This run uses the IHP SG13G2 PDK with a modified .lib file. The gates' delay, capacitance and power values were changed, so the results differ from those of the original IHP SG13G2. The other PDK files (.lef, .gds, wire RC) are unchanged.

`src/rtl/display_scan_ctrl.sv`:
```
`default_nettype none
// ============================================================================
// Module      : display_scan_ctrl
// Description : Time-multiplexed scan controller for a 4-digit 7-segment
//               display. Each digit is driven for REFRESH_DIV cycles and
//               followed by GAP_CYC blank cycles to suppress ghosting. New
//               display contents are double-buffered: a load goes into a
//               pending buffer and is committed only at a frame boundary
//               (or at once while idle), so a frame never shows mixed data.
// Ports       : clk, rst (sync, active-high), en (scan enable),
//               data[15:0] / dp_in[3:0] / load (pending buffer write),
//               an[3:0] (active-low anodes), nib[3:0] (digit nibble),
//               dp (active-low decimal point), blank (segments off),
//               ack (commit pulse), frame_done (end of digit-3 slot).
// Options     : LEADING_ZERO_BLANK_EN - blank leading zero digits 3..1.
// Revision    : 1.0 - initial release
// ============================================================================
module display_scan_ctrl #(
    parameter int REFRESH_DIV = 50000,
    parameter int GAP_CYC     = 16
) (
    input  logic        clk,
    input  logic        rst,
    input  logic        en,
    input  logic [15:0] data,
    input  logic [3:0]  dp_in,
    input  logic        load,
    output logic [3:0]  an,
    output logic [3:0]  nib,
    output logic        dp,
    output logic        blank,
    output logic        ack,
    output logic        frame_done
);

    localparam logic [1:0]  c_st_idle   = 2'd0;
    localparam logic [1:0]  c_st_show   = 2'd1;
    localparam logic [1:0]  c_st_gap    = 2'd2;
    localparam logic [19:0] c_show_last = 20'(REFRESH_DIV - 1);
    // Only meaningful when GAP_CYC > 0; the GAP state is unreachable otherwise.
    localparam logic [19:0] c_gap_last  = 20'(GAP_CYC - 1);

    logic [1:0]  r_state;
    logic [1:0]  r_digit;
    logic [19:0] r_cnt;
    logic [15:0] r_active;
    logic [3:0]  r_active_dp;
    logic [15:0] r_pending;
    logic [3:0]  r_pending_dp;
    logic        r_pending_vld;

    logic [1:0]  w_state_nxt;
    logic [1:0]  w_digit_nxt;
    logic [19:0] w_cnt_nxt;
    logic        w_frame_end;
    logic        w_commit_slot;
    logic [3:0]  w_lz;

    // ------------------------------------------------------------------------
    // Scan sequencer: state, digit index and dwell counter
    // ------------------------------------------------------------------------
    always_ff @(posedge clk) begin
        if (rst) begin
            r_state <= c_st_idle;
            r_digit <= 2'd0;
            r_cnt   <= 20'd0;
        end else begin
            r_state <= w_state_nxt;
            r_digit <= w_digit_nxt;
            r_cnt   <= w_cnt_nxt;
        end
    end

    always_comb begin
        w_state_nxt = r_state;
        w_digit_nxt = r_digit;
        w_cnt_nxt   = r_cnt;
        w_frame_end = 1'b0;
        case (r_state)
            c_st_idle: begin
                w_digit_nxt = 2'd0;
                w_cnt_nxt   = 20'd0;
                if (en) begin
                    w_state_nxt = c_st_show;
                end
            end
            c_st_show: begin
                if (r_cnt == c_show_last) begin
                    w_cnt_nxt = 20'd0;
                    if (GAP_CYC > 0) begin
                        w_state_nxt = c_st_gap;
                    end else begin
                        // No gap: the last SHOW cycle of digit 3 closes the frame.
                        w_digit_nxt = r_digit + 2'd1;
                        w_frame_end = (r_digit == 2'd3);
                    end
                end else begin
                    w_cnt_nxt = r_cnt + 20'd1;
                end
            end
            c_st_gap: begin
                if (r_cnt == c_gap_last) begin
                    w_cnt_nxt   = 20'd0;
                    w_state_nxt = c_st_show;
                    w_digit_nxt = r_digit + 2'd1;
                    w_frame_end = (r_digit == 2'd3);
                end else begin
                    w_cnt_nxt = r_cnt + 20'd1;
                end
            end
            default: begin
                w_state_nxt = c_st_idle;
                w_digit_nxt = 2'd0;
                w_cnt_nxt   = 20'd0;
            end
        endcase
        // Disabling always wins and restarts the scan from digit 0 later.
        if (!en) begin
            w_state_nxt = c_st_idle;
            w_digit_nxt = 2'd0;
            w_cnt_nxt   = 20'd0;
        end
    end

    // ------------------------------------------------------------------------
    // Double buffer. Commits happen at a frame boundary, or in IDLE where no
    // frame is on screen. A load landing on a commit slot bypasses pending.
    // ------------------------------------------------------------------------
    assign w_commit_slot = w_frame_end || (r_state == c_st_idle);

    always_ff @(posedge clk) begin
        if (rst) begin
            r_active      <= 16'h0000;
            r_active_dp   <= 4'h0;
            r_pending     <= 16'h0000;
            r_pending_dp  <= 4'h0;
            r_pending_vld <= 1'b0;
        end else if (w_commit_slot && load) begin
            r_active      <= data;
            r_active_dp   <= dp_in;
            r_pending_vld <= 1'b0;
        end else if (w_commit_slot && r_pending_vld) begin
            r_active      <= r_pending;
            r_active_dp   <= r_pending_dp;
            r_pending_vld <= 1'b0;
        end else if (load) begin
            r_pending     <= data;
            r_pending_dp  <= dp_in;
            r_pending_vld <= 1'b1;
        end
    end

    assign ack        = !rst && w_commit_slot && (load || r_pending_vld);
    assign frame_done = !rst && w_frame_end;

    // ------------------------------------------------------------------------
    // Leading-zero mask: w_lz[i]=1 when digit i and every digit above it is 0.
    // ------------------------------------------------------------------------
`ifdef LEADING_ZERO_BLANK_EN
    assign w_lz[3] = (r_active[15:12] == 4'h0);
    assign w_lz[2] = w_lz[3] && (r_active[11:8] == 4'h0);
    assign w_lz[1] = w_lz[2] && (r_active[7:4] == 4'h0);
    assign w_lz[0] = 1'b0;
`else
    assign w_lz = 4'h0;
`endif

    // ------------------------------------------------------------------------
    // Output decode. nib follows the digit index, so it holds through GAP.
    // ------------------------------------------------------------------------
    always_comb begin
        an    = 4'hF;
        nib   = r_active[{r_digit, 2'b00} +: 4];
        dp    = 1'b1;
        blank = 1'b1;
        if (r_state == c_st_show) begin
            an    = ~(4'b0001 << r_digit);
            dp    = ~r_active_dp[r_digit];
            blank = w_lz[r_digit];
        end
        if (rst) begin
            an    = 4'hF;
            nib   = 4'h0;
            dp    = 1'b1;
            blank = 1'b1;
        end
    end

endmodule
`default_nettype wire

```
`config.mk`:
```
export PLATFORM = ihp-sg13g2
export DESIGN_NAME = display_scan_ctrl
export DESIGN_NICKNAME = d
export VERILOG_FILES = /design/src/rtl/display_scan_ctrl.sv
export SDC_FILE = /design/constraint.sdc
export NUM_CORES = 1
export LEC_CHECK = 0
export ABC_AREA = 1
export CAP_MARGIN = 30
export CELL_PAD_IN_SITES_DETAIL_PLACEMENT = 1
export CELL_PAD_IN_SITES_GLOBAL_PLACEMENT = 2
export CORE_UTILIZATION = 40
export DETAILED_ROUTE_END_ITERATION = 8
export DONT_BUFFER_PORTS = 1
export HOLD_SLACK_MARGIN = 0.1
export LIB_FILES = /design/modified/sg13g2_stdcell_typ_1p20V_25C.lib
export PLACE_DENSITY_LB_ADDON = 0.15
export SLEW_MARGIN = 10
export SYNTH_ARGS = -nofsm -noshare
export SYNTH_HDL_FRONTEND = slang
export SYNTH_SLANG_ARGS = --single-unit
```
`constraint.sdc`:
```
create_clock -name clk -period 3 [get_ports clk]
set_clock_uncertainty 0.15 [all_clocks]
set_input_delay 0.45 -clock clk [delete_from_list [all_inputs] [get_ports clk]]
set_output_delay 0.45 -clock clk [all_outputs]
set_load 0.02 [all_outputs]
```
`ihp-sg13g2_excerpts/config.mk`:
```
# Excerpt of ihp-sg13g2/config.mk
# A value set with ?= is a default, which the design's own settings replace.
export DONT_USE_CELLS += \
sg13g2_lgcp_1 \
sg13g2_sighold \
sg13g2_slgcp_1 \
sg13g2_dfrbp_2
export CORE_MARGIN ?= 17.5
export PLACE_DENSITY ?= 0.65
export MIN_ROUTING_LAYER    ?= Metal2
export MAX_ROUTING_LAYER    ?= Metal5
```
`ihp-sg13g2_excerpts/tech.lef`:
```
# Excerpt of ihp-sg13g2/lef/sg13g2_tech.lef
LAYER Metal1
  TYPE ROUTING ;
  DIRECTION HORIZONTAL ;
  PITCH 0.42 ;
  WIDTH 0.16 ;
END Metal1
LAYER Metal2
  TYPE ROUTING ;
  DIRECTION VERTICAL ;
  PITCH 0.48 ;
  WIDTH 0.20 ;
END Metal2
LAYER Metal3
  TYPE ROUTING ;
  DIRECTION HORIZONTAL ;
  PITCH 0.42 ;
  WIDTH 0.20 ;
END Metal3
LAYER Metal4
  TYPE ROUTING ;
  DIRECTION VERTICAL ;
  PITCH 0.48 ;
  WIDTH 0.20 ;
END Metal4
LAYER Metal5
  TYPE ROUTING ;
  DIRECTION HORIZONTAL ;
  PITCH 0.42 ;
  WIDTH 0.20 ;
END Metal5
# Excerpt of ihp-sg13g2/lef/sg13g2_stdcell.lef
SITE CoreSite
  CLASS CORE ;
  SIZE 0.48 BY 3.78 ;
END CoreSite
```
`ihp-sg13g2_excerpts/setRC.tcl`:
```
# Excerpt of ihp-sg13g2/setRC.tcl
# Resistance in kohm and capacitance in pF, per um of wire. Final timing uses extracted values instead.
set_layer_rc -layer Metal2 -resistance 2.53519E-03 -capacitance 1.69121E-04
set_layer_rc -layer Metal3 -resistance 1.54329E-03 -capacitance 1.82832E-04
set_layer_rc -layer Metal4 -resistance 6.31424E-04 -capacitance 1.66454E-04
set_layer_rc -layer Metal5 -resistance 6.84051E-04 -capacitance 8.57431E-05
set_wire_rc -signal -resistance 2.07259E-03 -capacitance 1.73072E-04
set_wire_rc -clock -resistance 2.48603E-03 -capacitance 1.44812E-04
```
`ihp-sg13g2_excerpts/modified/cells.lib`:
```
/* modified .lib (not the original values) */
/* An excerpt, not the whole library; the values are the modified ones that the flow read. Cells:
   for some kinds of gate, the type with the most instances after synthesis of the first run. It
   also covers part of the worst setup path after layout of the first run. Some of that path's arcs
   have their delay table, with only the index points near the path's slews and loads. The other
   tables are samples, cut to their first index points. Other cells, attributes and tables are
   omitted. */
/* /design/modified/sg13g2_stdcell_typ_1p20V_25C.lib (modified) */
library (sg13g2_stdcell_typ_1p20V_25C) {
  delay_model : table_lookup;
  capacitive_load_unit (1,pf);
  leakage_power_unit : "1pW";
  time_unit : "1ns";
  voltage_unit : "1V";
  input_threshold_pct_fall : 50;
  input_threshold_pct_rise : 50;
  nom_voltage : 1.2;
  output_threshold_pct_fall : 50;
  output_threshold_pct_rise : 50;
  slew_lower_threshold_pct_fall : 20;
  slew_lower_threshold_pct_rise : 20;
  slew_upper_threshold_pct_fall : 80;
  slew_upper_threshold_pct_rise : 80;
  power_lut_template (POWER_7x7ds1) {
    variable_1 : input_transition_time;
    variable_2 : total_output_net_capacitance;
  }
  lu_table_template (TIMING_DELAY_7x7ds1) {
    variable_1 : input_net_transition;
    variable_2 : total_output_net_capacitance;
  }
  power_lut_template (passive_POWER_7x1ds1) {
    variable_1 : input_transition_time;
  }
  cell (sg13g2_a21oi_1) {
    area : 9.072;
    cell_leakage_power : 137.372;
    pin (Y) {
      direction : "output";
      function : "!((A1*A2)+B1)";
    }
    pin (A1) {
      direction : "input";
      capacitance : 0.00367698;
    }
    pin (A2) {
      direction : "input";
      capacitance : 0.00372038;
    }
    pin (B1) {
      direction : "input";
      capacitance : 0.00351151;
    }
  }
  cell (sg13g2_a21oi_2) {
    area : 14.5152;
    pin (Y) {
      direction : "output";
      function : "!((A1*A2)+B1)";
      timing () {
        related_pin : "A1";
        timing_sense : negative_unate;
        timing_type : combinational;
        cell_rise (TIMING_DELAY_7x7ds1) {
          index_1 ("0.0186, 0.0966, 0.174");
          index_2 ("0.001, 0.0468");
          values ( \
            "0.0520808, 0.217794", \
            "0.0821034, 0.257289", \
            "0.0978923, 0.290386" \
          );
        }
      }
    }
    pin (A1) {
      direction : "input";
      capacitance : 0.00709191;
    }
    pin (A2) {
      direction : "input";
      capacitance : 0.00741794;
    }
    pin (B1) {
      direction : "input";
      capacitance : 0.00688093;
    }
  }
  cell (sg13g2_and2_2) {
    area : 10.8864;
    cell_leakage_power : 204.01;
    pin (X) {
      direction : "output";
      function : "(A*B)";
      timing () {
        related_pin : "A";
        timing_sense : positive_unate;
        timing_type : combinational;
        cell_rise (TIMING_DELAY_7x7ds1) {
          index_1 ("0.0966, 0.174");
          index_2 ("0.001, 0.0468, 0.078");
          values ( \
            "0.21438, 0.356769, 0.436424", \
            "0.261485, 0.407321, 0.487174" \
          );
        }
      }
    }
    pin (A) {
      direction : "input";
      capacitance : 0.00281789;
    }
    pin (B) {
      direction : "input";
      capacitance : 0.00283407;
    }
  }
  cell (sg13g2_buf_16) {
    area : 45.36;
    pin (X) {
      direction : "output";
      function : "A";
      timing () {
        related_pin : "A";
        timing_sense : positive_unate;
        timing_type : combinational;
        cell_rise (TIMING_DELAY_7x7ds1) {
          index_1 ("0.0186, 0.0966, 0.174");
          index_2 ("0.001, 0.3744, 0.624");
          values ( \
            "0.100745, 0.233896, 0.313205", \
            "0.168498, 0.303797, 0.382939", \
            "0.212447, 0.351374, 0.430166" \
          );
        }
      }
    }
    pin (A) {
      direction : "input";
      capacitance : 0.0153449;
    }
  }
  cell (sg13g2_buf_8) {
    area : 23.5872;
    cell_leakage_power : 699.617;
    pin (X) {
      direction : "output";
      function : "A";
    }
    pin (A) {
      direction : "input";
      capacitance : 0.0077092;
    }
  }
  cell (sg13g2_dfrbpq_1) {
    area : 48.9888;
    cell_leakage_power : 428.833;
    pin (Q) {
      direction : "output";
      function : "IQ";
    }
    pin (CLK) {
      direction : "input";
      capacitance : 0.00324053;
      internal_power () {
        rise_power (passive_POWER_7x1ds1) {
          index_1 ("0.0186, 0.0966");
          values ( \
            "0.0162388, 0.0156709" \
          );
        }
      }
    }
    pin (D) {
      direction : "input";
      capacitance : 0.00166096;
    }
    pin (RESET_B) {
      direction : "input";
      capacitance : 0.00595139;
    }
    ff (IQ,IQN) {
      clear : "RESET_B'";
      clocked_on : "CLK";
      next_state : "D";
    }
  }
  cell (sg13g2_dfrbpq_2) {
    area : 50.8032;
    pin (Q) {
      direction : "output";
      function : "IQ";
      timing () {
        related_pin : "CLK";
        timing_sense : non_unate;
        timing_type : rising_edge;
        cell_rise (TIMING_DELAY_7x7ds1) {
          index_1 ("0.0186, 0.0966, 0.174");
          index_2 ("0.001, 0.0468");
          values ( \
            "0.184227, 0.26317", \
            "0.225531, 0.304464", \
            "0.253787, 0.332702" \
          );
        }
      }
    }
    pin (CLK) {
      direction : "input";
      capacitance : 0.0032515;
    }
    pin (D) {
      direction : "input";
      capacitance : 0.00166524;
    }
    pin (RESET_B) {
      direction : "input";
      capacitance : 0.00600294;
    }
    ff (IQ,IQN) {
      clear : "RESET_B'";
      clocked_on : "CLK";
      next_state : "D";
    }
  }
  cell (sg13g2_inv_1) {
    area : 5.4432;
    cell_leakage_power : 54.1828;
    pin (Y) {
      direction : "output";
      function : "!(A)";
      internal_power () {
        related_pin : "A";
        rise_power (POWER_7x7ds1) {
          index_1 ("0.0186, 0.0966, 0.174");
          index_2 ("0.001, 0.0234, 0.039");
          values ( \
            "0.00163984, 0.00210873, 0.00210228", \
            "0.00163935, 0.00184772, 0.00193051", \
            "0.00183751, 0.00178756, 0.00183758" \
          );
        }
      }
    }
    pin (A) {
      direction : "input";
      capacitance : 0.0031542;
    }
  }
  cell (sg13g2_inv_2) {
    area : 7.2576;
    pin (Y) {
      direction : "output";
      function : "!(A)";
      timing () {
        related_pin : "A";
        timing_sense : negative_unate;
        timing_type : combinational;
        cell_rise (TIMING_DELAY_7x7ds1) {
          index_1 ("0.0186, 0.0966, 0.174, 0.3294");
          index_2 ("0.001, 0.0468, 0.078");
          values ( \
            "0.0209217, 0.0986335, 0.149232", \
            "0.0393863, 0.148258, 0.200885", \
            "0.048352, 0.187323, 0.246266", \
            "0.0590549, 0.248142, 0.322401" \
          );
        }
      }
    }
    pin (A) {
      direction : "input";
      capacitance : 0.00624237;
    }
  }
  cell (sg13g2_nand2_1) {
    area : 7.2576;
    cell_leakage_power : 64.184;
    pin (Y) {
      direction : "output";
      function : "!(A*B)";
    }
    pin (A) {
      direction : "input";
      capacitance : 0.00369399;
    }
    pin (B) {
      direction : "input";
      capacitance : 0.00381199;
    }
  }
  cell (sg13g2_nand3_1) {
    area : 9.072;
    pin (Y) {
      direction : "output";
      function : "!(A*B*C)";
      timing () {
        related_pin : "A";
        timing_sense : negative_unate;
        timing_type : combinational;
        cell_fall (TIMING_DELAY_7x7ds1) {
          index_1 ("0.0966, 0.174");
          index_2 ("0.001, 0.0234, 0.039");
          values ( \
            "0.094412, 0.29523, 0.422517", \
            "0.116461, 0.343167, 0.472973" \
          );
        }
      }
    }
    pin (A) {
      direction : "input";
      capacitance : 0.00368611;
    }
    pin (B) {
      direction : "input";
      capacitance : 0.00385215;
    }
    pin (C) {
      direction : "input";
      capacitance : 0.00381334;
    }
  }
  cell (sg13g2_nor2_1) {
    area : 7.2576;
    cell_leakage_power : 88.7281;
    pin (Y) {
      direction : "output";
      function : "!(A+B)";
    }
    pin (A) {
      direction : "input";
      capacitance : 0.00395288;
    }
    pin (B) {
      direction : "input";
      capacitance : 0.00379478;
    }
  }
  cell (sg13g2_nor3_2) {
    area : 16.3296;
    pin (Y) {
      direction : "output";
      function : "!(A+B+C)";
      timing () {
        related_pin : "C";
        timing_sense : negative_unate;
        timing_type : combinational;
        cell_rise (TIMING_DELAY_7x7ds1) {
          index_1 ("0.0186, 0.0966");
          index_2 ("0.001, 0.0468, 0.078");
          values ( \
            "0.0787064, 0.430994, 0.66429", \
            "0.118197, 0.480826, 0.715341" \
          );
        }
      }
    }
    pin (A) {
      direction : "input";
      capacitance : 0.0074876;
    }
    pin (B) {
      direction : "input";
      capacitance : 0.00747734;
    }
    pin (C) {
      direction : "input";
      capacitance : 0.0072434;
    }
  }
  cell (sg13g2_o21ai_1) {
    area : 9.072;
    cell_leakage_power : 158.3;
    pin (Y) {
      direction : "output";
      function : "!((A1+A2)*B1)";
      timing () {
        related_pin : "A1";
        timing_sense : negative_unate;
        timing_type : combinational;
        cell_rise (TIMING_DELAY_7x7ds1) {
          index_1 ("0.0186, 0.0966");
          index_2 ("0.001, 0.0234, 0.039");
          values ( \
            "0.098257, 0.328732, 0.486546", \
            "0.140162, 0.376367, 0.534598" \
          );
        }
      }
      internal_power () {
        related_pin : "B1";
        rise_power (POWER_7x7ds1) {
          index_1 ("0.0186, 0.0966, 0.174");
          index_2 ("0.001, 0.0234, 0.039");
          values ( \
            "0.00165709, 0.00215961, 0.00215215", \
            "0.00150703, 0.00192866, 0.00196679", \
            "0.00165211, 0.00178712, 0.00192054" \
          );
        }
      }
    }
    pin (A1) {
      direction : "input";
      capacitance : 0.00424815;
    }
    pin (A2) {
      direction : "input";
      capacitance : 0.00420916;
    }
    pin (B1) {
      direction : "input";
      capacitance : 0.00404413;
    }
  }
  cell (sg13g2_or4_1) {
    area : 14.5152;
    cell_leakage_power : 135.279;
    pin (X) {
      direction : "output";
      function : "(A+B+C+D)";
      timing () {
        related_pin : "A";
        timing_sense : positive_unate;
        timing_type : combinational;
        cell_rise (TIMING_DELAY_7x7ds1) {
          index_1 ("0.0186, 0.0966");
          index_2 ("0.001, 0.0234");
          values ( \
            "0.071603, 0.145422", \
            "0.117268, 0.190925" \
          );
        }
      }
    }
    pin (A) {
      direction : "input";
      capacitance : 0.00307954;
    }
    pin (B) {
      direction : "input";
      capacitance : 0.00297161;
    }
    pin (C) {
      direction : "input";
      capacitance : 0.00293262;
    }
    pin (D) {
      direction : "input";
      capacitance : 0.00283493;
    }
  }
  cell (sg13g2_tiehi) {
    area : 7.2576;
    cell_leakage_power : 58.6468;
    pin (L_HI) {
      direction : "output";
      function : "1";
    }
  }
  cell (sg13g2_xnor2_1) {
    area : 14.5152;
    cell_leakage_power : 268.778;
    pin (Y) {
      direction : "output";
      function : "!(A^B)";
      timing () {
        related_pin : "A";
        timing_sense : non_unate;
        timing_type : combinational;
        cell_rise (TIMING_DELAY_7x7ds1) {
          index_1 ("0.0186, 0.0966, 0.174");
          index_2 ("0.001, 0.0234");
          values ( \
            "0.0549401, 0.188279", \
            "0.0827572, 0.220769", \
            "0.100038, 0.248831" \
          );
        }
      }
    }
    pin (A) {
      direction : "input";
      capacitance : 0.00590288;
    }
    pin (B) {
      direction : "input";
      capacitance : 0.00534273;
    }
  }
}
```
The following results are with the modified .lib, not the original.
Yosys cells after proc, flatten, opt, wreduce, memory -nomap -nowiden:

Index checks and enable logic that the tools add are counted.

* add/subtract/negate cells: 2
* order comparisons: 1
* equality and inequality tests: 7
* shift-type cells: 2
* multiplexer cells: 25
* bitwise operators: 6
* reduce and logical (&&, ||, !) cells: 15

Operator list (number)
* 20-bit 2-to-1 mux: 2
* 20-bit case mux with 2 select lines: 1
* 16-bit 2-to-1 mux: 2
* 20-bit by 1-bit adder with 20-bit output (second input constant): 1
* 20-bit by 16-bit equality test with 1-bit output (second input constant): 1
* 20-bit by 4-bit equality test with 1-bit output (second input constant): 1
* 4-bit 2-to-1 mux: 5
* 16-bit by 5-bit variable part select with 4-bit output: 1
* 1-bit 2-to-1 mux: 8
* 2-bit 2-to-1 mux: 3
* 2-bit case mux with 3 select lines: 1
* 1-bit logical AND: 5
* 1-bit NOT: 5
* 1-bit binary-select mux with 2-bit select: 2
* 2-bit equality test (second input constant): 2
* 2-bit inequality test (second input constant): 2
* 4-bit NOT: 1
* 2-bit case mux with 2 select lines: 1
* 2-bit AND reduction: 2
* 1-bit by 2-bit left shift with 4-bit output (first input constant): 1
* 2-bit by 3-bit < comparator with 1-bit output (second input constant): 1
* 3-bit AND reduction: 1
* 3-bit OR reduction: 1
* 2-bit by 1-bit adder with 2-bit output (second input constant): 1
* other kinds (6): 7

* register bits: 65
* input port bits: 24
* output and inout bits: 12

Depth between registers and ports, before layout:

Gate-level depths: netlist of the first run.

* depth in word-level cells: 7
* depth in mapped cells: 14

Worst setup path before layout of the first run:

No wires, ideal clock.

* path kind: reg-to-output
* from: register r_cnt[0]
* to: output port ack
* arrival time: 1.883 ns
* required time: 2.400 ns
* path slack: 0.517 ns
* stages on the path, launching flop included: 13
* path buffers: 1
* cell sequence: dfrbpq_1 nand2_2 inv_2 nand2_2 nor2_2 inv_2 nor3_2 and2_2 nand2_2 a21oi_2 nand3_1 inv_2 buf_8

* longest elaborated chain between the ends: 6

RTL lines
* start, declared: RTL line 45 `logic [19:0] r_cnt;`
* start signal, assigned: RTL line 70 `r_cnt <= w_cnt_nxt;`
* 20-bit by 4-bit equality test with 1-bit output: RTL line 102 `if (r_cnt == c_gap_last) begin`
* 1-bit 2-to-1 mux: RTL line 102
* 1-bit 2-to-1 mux: RTL line 79 `case (r_state)`
* 1-bit logical OR: RTL line 129 `assign w_commit_slot = w_frame_end || (r_state == c_st_idle);`
* 1-bit logical AND (2 in series): RTL line 153 `assign ack = !rst && w_commit_slot && (load || r_pending_vld);`
* end, declared: RTL line 32 `output logic ack,`

No other way between the ends.

Final worst setup path of the first run:

Same ends and word-level chain as after synthesis.

The excerpt's cells in the synthesized netlist of the first run:

Instances and area
* inv_1: number 111, area 604.2 sq um
* dfrbpq_1: number 65, area 3184.3 sq um
* nand2_1: number 58, area 420.9 sq um
* nand3_1: number 55, area 499.0 sq um
* o21ai_1: number 52, area 471.7 sq um
* a21oi_1: number 31, area 281.2 sq um
* nor2_1: number 13, area 94.3 sq um
* buf_8: number 12, area 283.0 sq um
* or4_1: number 5, area 72.6 sq um
* inv_2: number 5, area 36.3 sq um
* nor3_2: number 1, area 16.3 sq um
* a21oi_2: number 1, area 14.5 sq um
* xnor2_1: number 1, area 14.5 sq um
* and2_2: number 1, area 10.9 sq um
* tiehi: number 1, area 7.3 sq um
* other types (15): number 36, area 404.6 sq um
* total: number 448, area 6415.7 sq um

Slew, load and delay along the final worst setup path of the first run:

With extracted wires. A load is pins plus wire; the timer also models wire resistance, so a delay can differ from the table's value at that load.

* path kind: reg-to-output
* clock arrival at the launching flip-flop: 0.6391 ns

Arc by arc
* dfrbpq_2: pins CLK->Q, edges rise->rise, input wire delay 0.0000 ns, slew at the input 0.0737 ns, output load 0.0128 pF, arc delay 0.2337 ns
* nand2_2: pins B->Y, edges rise->fall, input wire delay 0.0001 ns, slew at the input 0.0436 ns, output load 0.0102 pF, arc delay 0.0845 ns
* inv_2: pins A->Y, edges fall->rise, input wire delay 0.0001 ns, slew at the input 0.0615 ns, output load 0.0109 pF, arc delay 0.0516 ns
* nand2_2: pins A->Y, edges rise->fall, input wire delay 0.0000 ns, slew at the input 0.0420 ns, output load 0.0164 pF, arc delay 0.0950 ns
* nor2_2: pins B->Y, edges fall->rise, input wire delay 0.0001 ns, slew at the input 0.0877 ns, output load 0.0064 pF, arc delay 0.1167 ns
* buf_1: pins A->X, edges rise->rise, input wire delay 0.0000 ns, slew at the input 0.0936 ns, output load 0.0088 pF, arc delay 0.1887 ns
* inv_2: pins A->Y, edges rise->fall, input wire delay 0.0001 ns, slew at the input 0.0836 ns, output load 0.0161 pF, arc delay 0.0668 ns
* nor3_2: pins C->Y, edges fall->rise, input wire delay 0.0002 ns, slew at the input 0.0479 ns, output load 0.0060 pF, arc delay 0.1327 ns
* and2_2: pins A->X, edges rise->rise, input wire delay 0.0000 ns, slew at the input 0.1505 ns, output load 0.0125 pF, arc delay 0.2834 ns
* nand2_2: pins A->Y, edges rise->fall, input wire delay 0.0002 ns, slew at the input 0.0868 ns, output load 0.0087 pF, arc delay 0.0896 ns
* a21oi_2: pins A1->Y, edges fall->rise, input wire delay 0.0001 ns, slew at the input 0.0684 ns, output load 0.0131 pF, arc delay 0.1166 ns
* nand3_1: pins A->Y, edges rise->fall, input wire delay 0.0003 ns, slew at the input 0.1007 ns, output load 0.0099 pF, arc delay 0.1762 ns
* inv_2: pins A->Y, edges fall->rise, input wire delay 0.0002 ns, slew at the input 0.1843 ns, output load 0.0187 pF, arc delay 0.1039 ns
* buf_16: pins A->X, edges rise->rise, input wire delay 0.0002 ns, slew at the input 0.0844 ns, output load 0.0636 pF, arc delay 0.1799 ns

* arrival time: 2.5625 ns
* required time: 2.4000 ns
* path slack: -0.1625 ns

The following results are with the modified .lib, not the original.
==> results of run 1 <==
metrics by stage:
step / area (um2) / setup slack, ns
4_1_cts: 8140 / -0.208
3_3_place_gp: 6800 / 0.253
5_1_grt: 8250 / -0.398
6_report: 8250 / -0.162
2_1_floorplan: 6880 / 0.517
3_5_place_dp: 6810 / -0.0874
final timing paths:
path	start	end	slack [ns]	depth (start not counted)
max	r_cnt[0]	ack	-0.16	13
min	dp_in[3]	r_active_dp[3]	0.11	4
min reg2reg	r_pending[11]	r_pending[11]	0.21	2
max reg2reg	r_cnt[0]	r_pending[6]	-0.09	16
report_power, final:
part	internal [mW]	switching [mW]	total [mW]
clock	0.876	0.281	1.16
combinational	0.0822	0.0927	0.175
sequential	1.77	0.00980	1.78
cell families after synthesis:
logic type	Yosys count	synth area share
and+or+nand+nor	157	0.214
xor gates and xnor gates	1	0.00226
buffers and inverters	134	0.153
AOI/OAI and AO/OA	90	0.133
DFF	65	0.496
other	1	0.00113
synthesized netlist by cell type, types with 3 or more instances:
| cell | instances |
|---|---|
| nand2_2 | 4 |
| or4_1 | 5 |
| dfrbpq_1 | 65 |
| a221oi_1 | 5 |
| nand2b_1 | 7 |
| buf_8 | 12 |
| nand2_1 | 58 |
| inv_1 | 111 |
| nand3_1 | 55 |
| a21oi_1 | 31 |
| nand4_1 | 4 |
| o21ai_1 | 52 |
| nor2_1 | 13 |
| buf_1 | 3 |
| inv_2 | 5 |
registers in the layout, indices dropped and copies added (netlist names):
name	cells
r_active	16
r_state	2
r_pending	16
r_active_dp	4
r_pending_dp	4
r_pending_vld	1
r_cnt	20
r_digit	2
final cells by class:
class,count,area (um2),share of cell area
Inverter,116,642,0.0779
Tie cell,65,472,0.0572
Sequential cell,65,3190,0.387
Clock buffer,32,610,0.0739
Timing Repair Buffer,90,1070,0.129
Multi-Input combinational cell,248,2260,0.274
cell usage in the layout (no fill, tap or decap), drive strengths merged:
master / count
nand2b: 8
nand3b: 2
and2: 1
nor2b: 1
nor3: 3
nor4: 1
xnor2: 1
a21oi: 32
nand4: 4
o21ai: 52
buf: 98
dlygate4sd3: 24
tiehi: 65
nor2: 14
or2: 1
a21o: 1
nand2: 62
a221oi: 5
nand3: 55
inv: 116
or4: 5
dfrbpq: 65
layer usage:
layer	up-vias	wire length, um	GRT usage
Metal4	0	258	0.00347
Metal5	-	0	0
Metal2	1297	7370	0.182
Metal3	30	5330	0.105
Metal1	1725	-	-
critical path: stages, from the launching register on:
cell and delay (ns):
dfrbpq_2 0.23, nand2_2 0.08, inv_2 0.05, nand2_2 0.09, nor2_2 0.12, buf_1 0.19
inv_2 0.07, nor3_2 0.13, and2_2 0.28, nand2_2 0.09, a21oi_2 0.12, nand3_1 0.18
inv_2 0.10, buf_16 0.18
repair_timing:
item / CTS / global route
setup buffers: 32 / 17
endpoints found under the setup margin: 7 / 52
hold endpoints to repair: 45 / 0
pin swaps: 10 / 8
gates resized for setup: 14 / 10
hold buffers: 24 / 0
==> results.md, run 1 <==
- Status: complete, but fails checks
- Violated checks: fanout limit, setup timing
- Max Slew Vio Count: 0
- Synth unique cells: 30
- Vias: 3052
- Initial Utilization: 0.407
- Gr ovfl total: 0
- TritonCTS Buffers: 17
- Cell count after synthesis: 448
- Fillers: 1147
- Die width: 162 um
- Unrepaired setup endpoints after global routing: yes
- Clock slew at reported path FFs: 0.07 ns
- Yosys reg bits: 65
- Final period utilization: 1.05
- Routed Antenna Nets: 0
- Die area: 26100 um2
- H-tree lvl count: 4
- Max_cap viols: 0
- CP Max Fanout: 8
- Mean Syn Cell Area: 14.3 um2
- Initial drt markers: 88
- Startpoint Class: flip-flop
- Clock root cell: buf_4
- Worst setup EP type: output pin
- Overall routed net length: 13.0 mm
- Top cells by area, synth: dfrbpq_1, inv_1, nand3_1
- IO Count: 36
- Setup TNS: -1.21 ns
- Critical Path RT: 2.40 ns
- Register area share after synthesis: 0.496
- Slew HR: 0.742
- Initial antenna violation count: 0
- Tap cells: 0
- Power, Total: 3.11 mW
- Post-synth top area cell: dfrbpq_1
- Hold Path Class: in -> reg
- Latest clock arrival within the worst-skew pair: 0.64 ns
- Area grow syn2layout: 28.5%
- Post-layout nets: 627
- Gr usage total: 0.0705
- Vias per cell: 4.95
- Worst Max-Slew Pin Slew: 0.646 ns
- WP data arrival: 2.56 ns
- # DRC: 0
- Largest net degree at the start of global routing: 24
- Syn Std Cell Area: 6420 um2
- Num rows: 33
- Detailed Routing Iterations Pass 1: 4
- Pins over their fanout limit: 1
- Drt wl/cell: 21.0 um
- Placed cell count: 516
- Fin cells: 616
- YS warnings: 1
- GPL Wtd Cong: 0.475
- Crit Path Class: reg -> out
- Deepest clock path buffer count: 2
- Ys flop type: dfrbpq_1
- Die Height: 162 um
- Setup Viol. Count Final: 27
- Worst Hold Slack: 0.110 ns
- DP HPWL: 9.53 mm
- Clk sinks: 65
- PD cells: 377 nW/um2
- # diodes: 0
- Crit path time final: 3.16 ns
- VDD IR max: 0.00661 V
- First-pass GRT wire length: 20.7 mm
- Core area: 15700 um2
- Via count of the first global-routing pass: 3325
- Top-area cell type share of the netlist area: 0.496
- Buffers on Ports: 0
- TritonCTS clock tree: done
- Share of layout cells above drive strength 1: 0.128
- Hold Fails Final Rpt: 0
- Max Fclk: 316 MHz
- Post-route setup slack: -0.162 ns
- P_leak: 449 nW
- Final core occ: 0.524
Power figures use the tool's default switching activity.
==> run 2: changes to the inputs <==
Settings changed: PLACE_DENSITY set to 0.9, PLACE_DENSITY_LB_ADDON 0.15 to not set.
The following results are with the modified .lib, not the original.
==> run 2 against run 1 <==
The run still ends with fanout limit, setup timing unresolved. Sequential cell count unchanged. Sequential power about the same. Fmax increased by 1.6%. Largest cell class unchanged.
==> results.md, run 2 (synthesized netlist as in run 1, its figures left out) <==
- DP HPWL: 9.22 mm (-3.3%)
- Clock slew at reported path FFs: 0.07 ns (about the same)
- Dpl cell area: 6810 um2 (about the same)
- Hold Fails Final Rpt: 0 (unchanged)
- Gr ovfl total: 0 (unchanged)
- Crit path time final: 3.11 ns (-0.0487 ns)
- Clock root cell: buf_4
- Vias: 3210 (+5.2%)
- Max Slew Vio Count: 0 (unchanged)
- Initial Utilization: 0.407 (unchanged)
- CP peak stage delay: 0.31 ns (+0.03 ns)
- Worst Max-Slew Pin Slew: 0.990 ns (+0.344 ns)
- Post-route setup slack: -0.114 ns (+0.0487 ns)
- # diodes: 0 (unchanged)
- H-tree lvl count: 4 (unchanged)
- Biggest register: r_cnt
- TritonCTS Buffers: 17 (unchanged)
- Reg2reg end: r_pending[12]
- Overall routed net length: 13.7 mm (+5.9%)
- Initial drt markers: 147 (+67%)
- Max Fclk: 321 MHz (+1.6%)
- Latest clock arrival within the worst-skew pair: 0.64 ns (about the same)
- Deepest clock path buffer count: 2 (unchanged)
- Startpoint Class: flip-flop
- Regs by FF count: r_cnt x20, r_active x16, r_pending x16
- Initial antenna violation count: 0 (unchanged)
- Post-layout nets: 633 (+0.96%)
- Largest net degree at the start of global routing: 24 (unchanged)
- Slew HR: 0.605 (-0.137)
- FF-to-FF Start: r_cnt[0]
- Vias per cell: 5.16 (+4.2%)
- VDD IR max: 0.0117 V (+77%)
- Tap cells: 0 (unchanged)
- Die area: 26100 um2 (unchanged)
- Family with the most delay on the worst path: simple AND/OR/NAND/NOR gates
- Power, Total: 3.12 mW (+0.21%)
- Routed Antenna Nets: 0 (unchanged)
- WP buf/inv: 5 (unchanged)
- Crit path capture: frame_done
- Max reg flops: 20 (unchanged)
- Unrepaired setup endpoints after global routing: yes
- Critical path startpoint: r_cnt[0]
- Final period utilization: 1.04 (-0.0162)
- Worst Reg-to-Reg Cells: 15 (-1)
- R2r setup slk: -0.02 ns (+0.07 ns)
- IO Count: 36 (unchanged)
- CP cell instances: nand2_2 -> inv_2 -> nand2_2 -> nor2_2 -> inv_2 -> nor3_2 -> and2_2 -> buf_1 -> buf_8 -> nand4_1 -> inv_2
- Most frequent cells in the layout: inv_1, tiehi, dfrbpq_1
- Die Height: 162 um (unchanged)
- Wl on Metal2: 8.40 mm (+14%)
- Drt wl/cell: 22.1 um (+4.9%)
- Via count of the first global-routing pass: 3484 (+4.8%)
- Hold Path Class: reg -> reg
- Gr usage total: 0.0771 (+0.00664)
- Worst path depth: 11 (-2)
- WP data arrival: 2.51 ns (-0.05 ns)
- CP Max Fanout: 3 (-5)
- DR WL Metal4: 342 um (+33%)
- Placed cell count: 515 (-0.19%)
- Core area: 15700 um2 (unchanged)
- PD cells: 375 nW/um2 (-0.67%)
- Buffers on Ports: 0 (unchanged)
- Max_cap viols: 0 (unchanged)
- Num rows: 33 (unchanged)
- Metal3 WL: 4.99 mm (-6.4%)
- Pins over their fanout limit: 2 (+1)
- Crit Path Class: reg -> out
- Leading cell type in the layout, fill and taps excluded: inv_1
- Status: complete, but fails checks
- Fin cells: 622 (+0.97%)
- Fin area: 8320 um2 (+0.88%)
- GPL Wtd Cong: 0.495 (+4.2%)
- # DRC: 0 (unchanged)
- Setup Viol. Count Final: 6 (-78%)
- P_leak: 443 nW (-1.5%)
- Die width: 162 um (unchanged)
- Violated checks: fanout limit, setup timing
- Worst setup EP type: output pin
- Share of layout cells above drive strength 1: 0.124 (-0.00445)
- Slowest CP cell: and2_2
- Critical Path Most Common Cell: inv_2
- Area grow syn2layout: 29.7%
- Clk sinks: 65 (unchanged)
- First-pass GRT wire length: 22.7 mm (+9.5%)
- Fillers: 1130 (-1.5%)
- Critical Path RT: 2.40 ns (about the same)
- Detailed Routing Iterations Pass 1: 4 (unchanged)
- TritonCTS clock tree: done
==> run 2: cell count changes in the layout (fill, tap and decap cells not counted) <==
cell | before | now
dlygate4sd3_1 | 24 | 25
buf_8 | 24 | 25
buf_1 | 45 | 54
nor2_1 | 11 | 10
nand2_1 | 56 | 55
nand2_2 | 6 | 7
nor2_2 | 3 | 4
buf_4 | 17 | 18
buf_2 | 11 | 5
==> run 2: metrics by stage <==
step / worst slack, ns / utilization / hold WS [ns] / setup TNS, ns
3_3_place_gp: 0.120 / 0.432 / 0.193 / 0
4_1_cts: -0.112 / 0.527 / -0.101 / -0.846
2_1_floorplan: 0.517 / - / 0.172 / 0
3_5_place_dp: 0.0512 / 0.432 / 0.200 / 0
5_1_grt: -0.345 / 0.528 / 0.240 / -6.23
6_report: -0.114 / 0.528 / 0.215 / -0.247
==> run 2: where the power goes <==
| part | switching [mW] | total (mW) | internal, mW |
|---|---|---|---|
| logic | 0.0939 | 0.175 | 0.0805 |
| clock network | 0.288 | 1.17 | 0.877 |
| registers | 0.00968 | 1.78 | 1.77 |
==> run 2: cell type report <==
class                      count  area (um2)  area share
clock buffer                  32         610      0.0733
inverter                     116         642      0.0772
multi-input combinational    248        2270       0.273
sequential                    65        3190       0.384
tie                           65         472      0.0567
timing repair buffer          96        1130       0.136
==> run 2: worst min path at each step <==
stage	depth (start not counted)	end	startpoint
detailed placement	2	r_pending[4]	r_pending[4]
finish	2	r_pending[4]	r_pending[4]
CTS	2	r_pending[1]	load
global route	2	r_pending[4]	r_pending[4]
global placement	2	r_pending[2]	r_pending[2]
floorplan	2	r_pending[10]	r_pending[10]
==> run 2: tightest hold or removal path, stage by stage, from the launching register on <==
cell and delay, ns:
dfrbpq_1 0.20, inv_1 0.06, a21oi_1 0.07
==> run 2: layer usage <==
layer | part of all wire | vias up | global-route usage
Metal1 | - | 1742 | -
Metal2 | 0.61 | 1423 | 0.218
Metal3 | 0.36 | 45 | 0.101
Metal4 | 0.025 | 0 | 0.00486
Metal5 | 0 | - | 0
==> run 2: repair_timing <==
action | 4_1_cts | 5_1_grt
gates resized for setup | 8 | 21
hold buffers | 24 | 1
pin swaps | 8 | 13
hold endpoints to repair | 45 | 24
cloned | 0 | 0
setup buffers | 62 | 13
endpoints found under the setup margin | 2 | 55
==> run 3: changes to the inputs <==
Settings changed: CORE_UTILIZATION 40 to 41, CTS_BUF_LIST set to sg13g2_buf_8, PLACE_DENSITY 0.9 to 0.92, SKIP_LAST_GASP set to 1.
The following results are with the modified .lib, not the original.
==> run 3 against run 2 <==
The run ends with fanout limit unresolved. Cell area shrank 6.2%. Critical path depth grew 1. Sequential cell count is the same. Via count shrank 5.0%. Count of clock-buffer cells in the layout shrank 15. Register-to-register slack gained 0.21 ns. Sequential share of layout area grew 2.5 points. Utilization shrank 1.1 points. Cell count shrank 5.8%. Critical path type unchanged. Critical endpoint is now ack. Largest cell class unchanged.
==> results.md, run 3 (synthesized netlist as in run 1, its figures left out) <==
- Critical Path RT: 2.40 ns (about the same)
- Family with the most delay on the worst path: simple AND/OR/NAND/NOR gates
- Core area: 15100 um2 (-4.1%)
- Worst Max-Slew Pin Slew: 0.587 ns (-0.403 ns)
- IO Count: 36 (unchanged)
- WP buf/inv: 4 (-1)
- Area grow syn2layout: 21.6%
- Startpoint Class: flip-flop
- Post-layout nets: 597 (-5.7%)
- Detailed Routing Iterations Pass 1: 4 (unchanged)
- Max reg flops: 20 (unchanged)
- Setup TNS: 0 ns (+0.247 ns)
- Status: complete, but fails checks
- Largest net degree at the start of global routing: 24 (unchanged)
- First-pass GRT wire length: 20.5 mm (-9.5%)
- CP Max Fanout: 8 (+5)
- Gr usage total: 0.0689 (-0.00822)
- Final core occ: 0.517 (-0.0115)
- Worst setup EP type: output pin
- Max Slew Vio Count: 0 (unchanged)
- Most frequent cells in the layout: inv_1, tiehi, dfrbpq_1
- Worst Reg-to-Reg Cells: 15 (unchanged)
- Worst path depth: 12 (+1)
- Slew HR: 0.766 (+0.161)
- Violated checks: fanout limit
- Biggest register: r_cnt
- Initial drt markers: 144 (-2.0%)
- PD cells: 366 nW/um2 (-2.4%)
- WP data arrival: 2.22 ns (-0.29 ns)
- Clk sinks: 65 (unchanged)
- Max Fclk: 355 MHz (+10%)
- TritonCTS clock tree: done
- Hold Fails Final Rpt: 0 (unchanged)
- Fin cells: 586 (-5.8%)
- Vias: 3051 (-5.0%)
- Gr ovfl total: 0 (unchanged)
- Initial antenna violation count: 0 (unchanged)
- Setup Viol. Count Final: 0 (-6)
- DP HPWL: 9.16 mm (-0.67%)
- Die area: 25600 um2 (-1.9%)
- Share of layout cells above drive strength 1: 0.104 (-0.0197)
- Latest clock arrival within the worst-skew pair: 0.43 ns (-0.21 ns)
- Tap cells: 0 (unchanged)
- Crit path time final: 2.82 ns (-0.293 ns)
- Setup slack at placement: 0.0118 ns (-0.0394 ns)
- Buffers on Ports: 0 (unchanged)
- H-tree lvl count: 4 (unchanged)
- GPL Wtd Cong: 0.472 (-4.6%)
- Clock slew at reported path FFs: 0.06 ns (about the same)
- Routed Antenna Nets: 0 (unchanged)
- Die width: 160 um (-0.96%)
- # DRC: 0 (unchanged)
- CP cell instances: nand2_2 -> inv_2 -> nand2_2 -> nor2_2 -> inv_2 -> nor3_2 -> and2_2 -> nand2_2 -> a21oi_2 -> nand3_1 -> inv_2 -> buf_16
- Pins over their fanout limit: 1 (-1)
- Via count of the first global-routing pass: 3298 (-5.3%)
- Vias per cell: 5.21 (+0.89%)
- Clock root cell: buf_8
- Unrepaired setup endpoints after global routing: yes
- Max_cap viols: 0 (unchanged)
- Regs by FF count: r_cnt x20, r_active x16, r_pending x16
- Hold Path Depth: 2 (unchanged)
- Placed cell count: 517 (+0.39%)
- Hold Path Class: in -> reg
- Slowest CP cell: and2_2
- TritonCTS Buffers: 17 (unchanged)
- VDD IR max: 0.0155 V (+33%)
- Post-route setup slack: 0.180 ns (+0.293 ns)
- Leading cell type in the layout, fill and taps excluded: inv_1
- P_leak: 423 nW (-4.5%)
- Crit Path Class: reg -> out
- # diodes: 0 (unchanged)
- Die Height: 160 um (-0.96%)
- Num rows: 32 (-3.0%)
- Deepest clock path buffer count: 2 (unchanged)
- Initial Utilization: 0.425 (+0.0176)
- CP peak stage delay: 0.30 ns (about the same)
- Final period utilization: 0.940 (-0.0978)
- Overall routed net length: 12.8 mm (-6.5%)
- Drt wl/cell: 21.9 um (-0.76%)
==> run 3: cell types whose count changed in the layout (fill, tap and decap cells not counted), moves of 5 or more <==
| cell | delta |
|---|---|
| buf_4 | -13 |
| dlygate4sd3_1 | -5 |
| buf_1 | -31 |
| inv_1 | +12 |
| buf_8 | -5 |
==> run 3: stage by stage <==
| step | hold WS, ns | total power [mW] | area (um2) |
|---|---|---|---|
| 3_5_place_dp | 0.196 | 1.94 | 6780 |
| 4_1_cts | 0.111 | 2.86 | 7650 |
| 6_report | 0.123 | 2.85 | 7800 |
| 3_3_place_gp | 0.191 | 1.93 | 6780 |
| 5_1_grt | 0.118 | 2.93 | 7800 |
| 2_1_floorplan | 0.172 | 1.93 | 6880 |
==> run 3: where the power goes <==
group,internal (mW),total [mW],switching [mW]
Clock,0.629,0.910,0.281
Combinational,0.0702,0.158,0.0882
Sequential,1.77,1.78,0.0100
==> run 3: metal layers <==
| layer | routed length [um] | global-route usage | share of wire |
|---|---|---|---|
| Metal2 | 6920 | 0.171 | 0.54 |
| Metal3 | 5710 | 0.111 | 0.44 |
| Metal4 | 206 | 0.000529 | 0.016 |
| Metal5 | 0 | 0 | 0 |
==> run 3: area by class of cell <==
cell class                      instances  area (um2)
Fill cell                            1117        7290
Multi-Input combinational cell        248        2250
Sequential cell                        65        3190
Clock inverter                         15        81.6
Tie cell                               65         472
Inverter                              116         648
Clock buffer                           17         401
Timing Repair Buffer                   60         755
==> run 3: final timing paths <==
check	startpoint	endpoint	slack, ns
worst min register to register	r_pending[12]	r_pending[12]	0.21
worst max register to register	r_cnt[1]	r_active[7]	0.19
worst max-delay path	r_cnt[1]	ack	0.18
worst min-delay path	data[9]	r_pending[9]	0.12
==> run 3: worst reg2reg max path, stage delays in order (launching register included) <==
cell,delay [ns]
dfrbpq_2,0.22
nand2_2,0.09
inv_2,0.06
nand2_2,0.10
nor2_2,0.16
inv_2,0.08
nor3_2,0.16
and2_2,0.30
nand2_2,0.09
a21oi_2,0.11
buf_2,0.24
buf_2,0.29
buf_2,0.27
nand3_1,0.13
nand3_1,0.12
o21ai_1,0.10
==> run 3: repair_timing <==
action	4_1_cts	5_1_grt
gates cloned	0	0
setup endpoints to repair	2	40
hold buffers	20	0
resized for setup	2	22
hold endpoints to repair	22	0
setup buffers	5	12
pin swaps	2	9
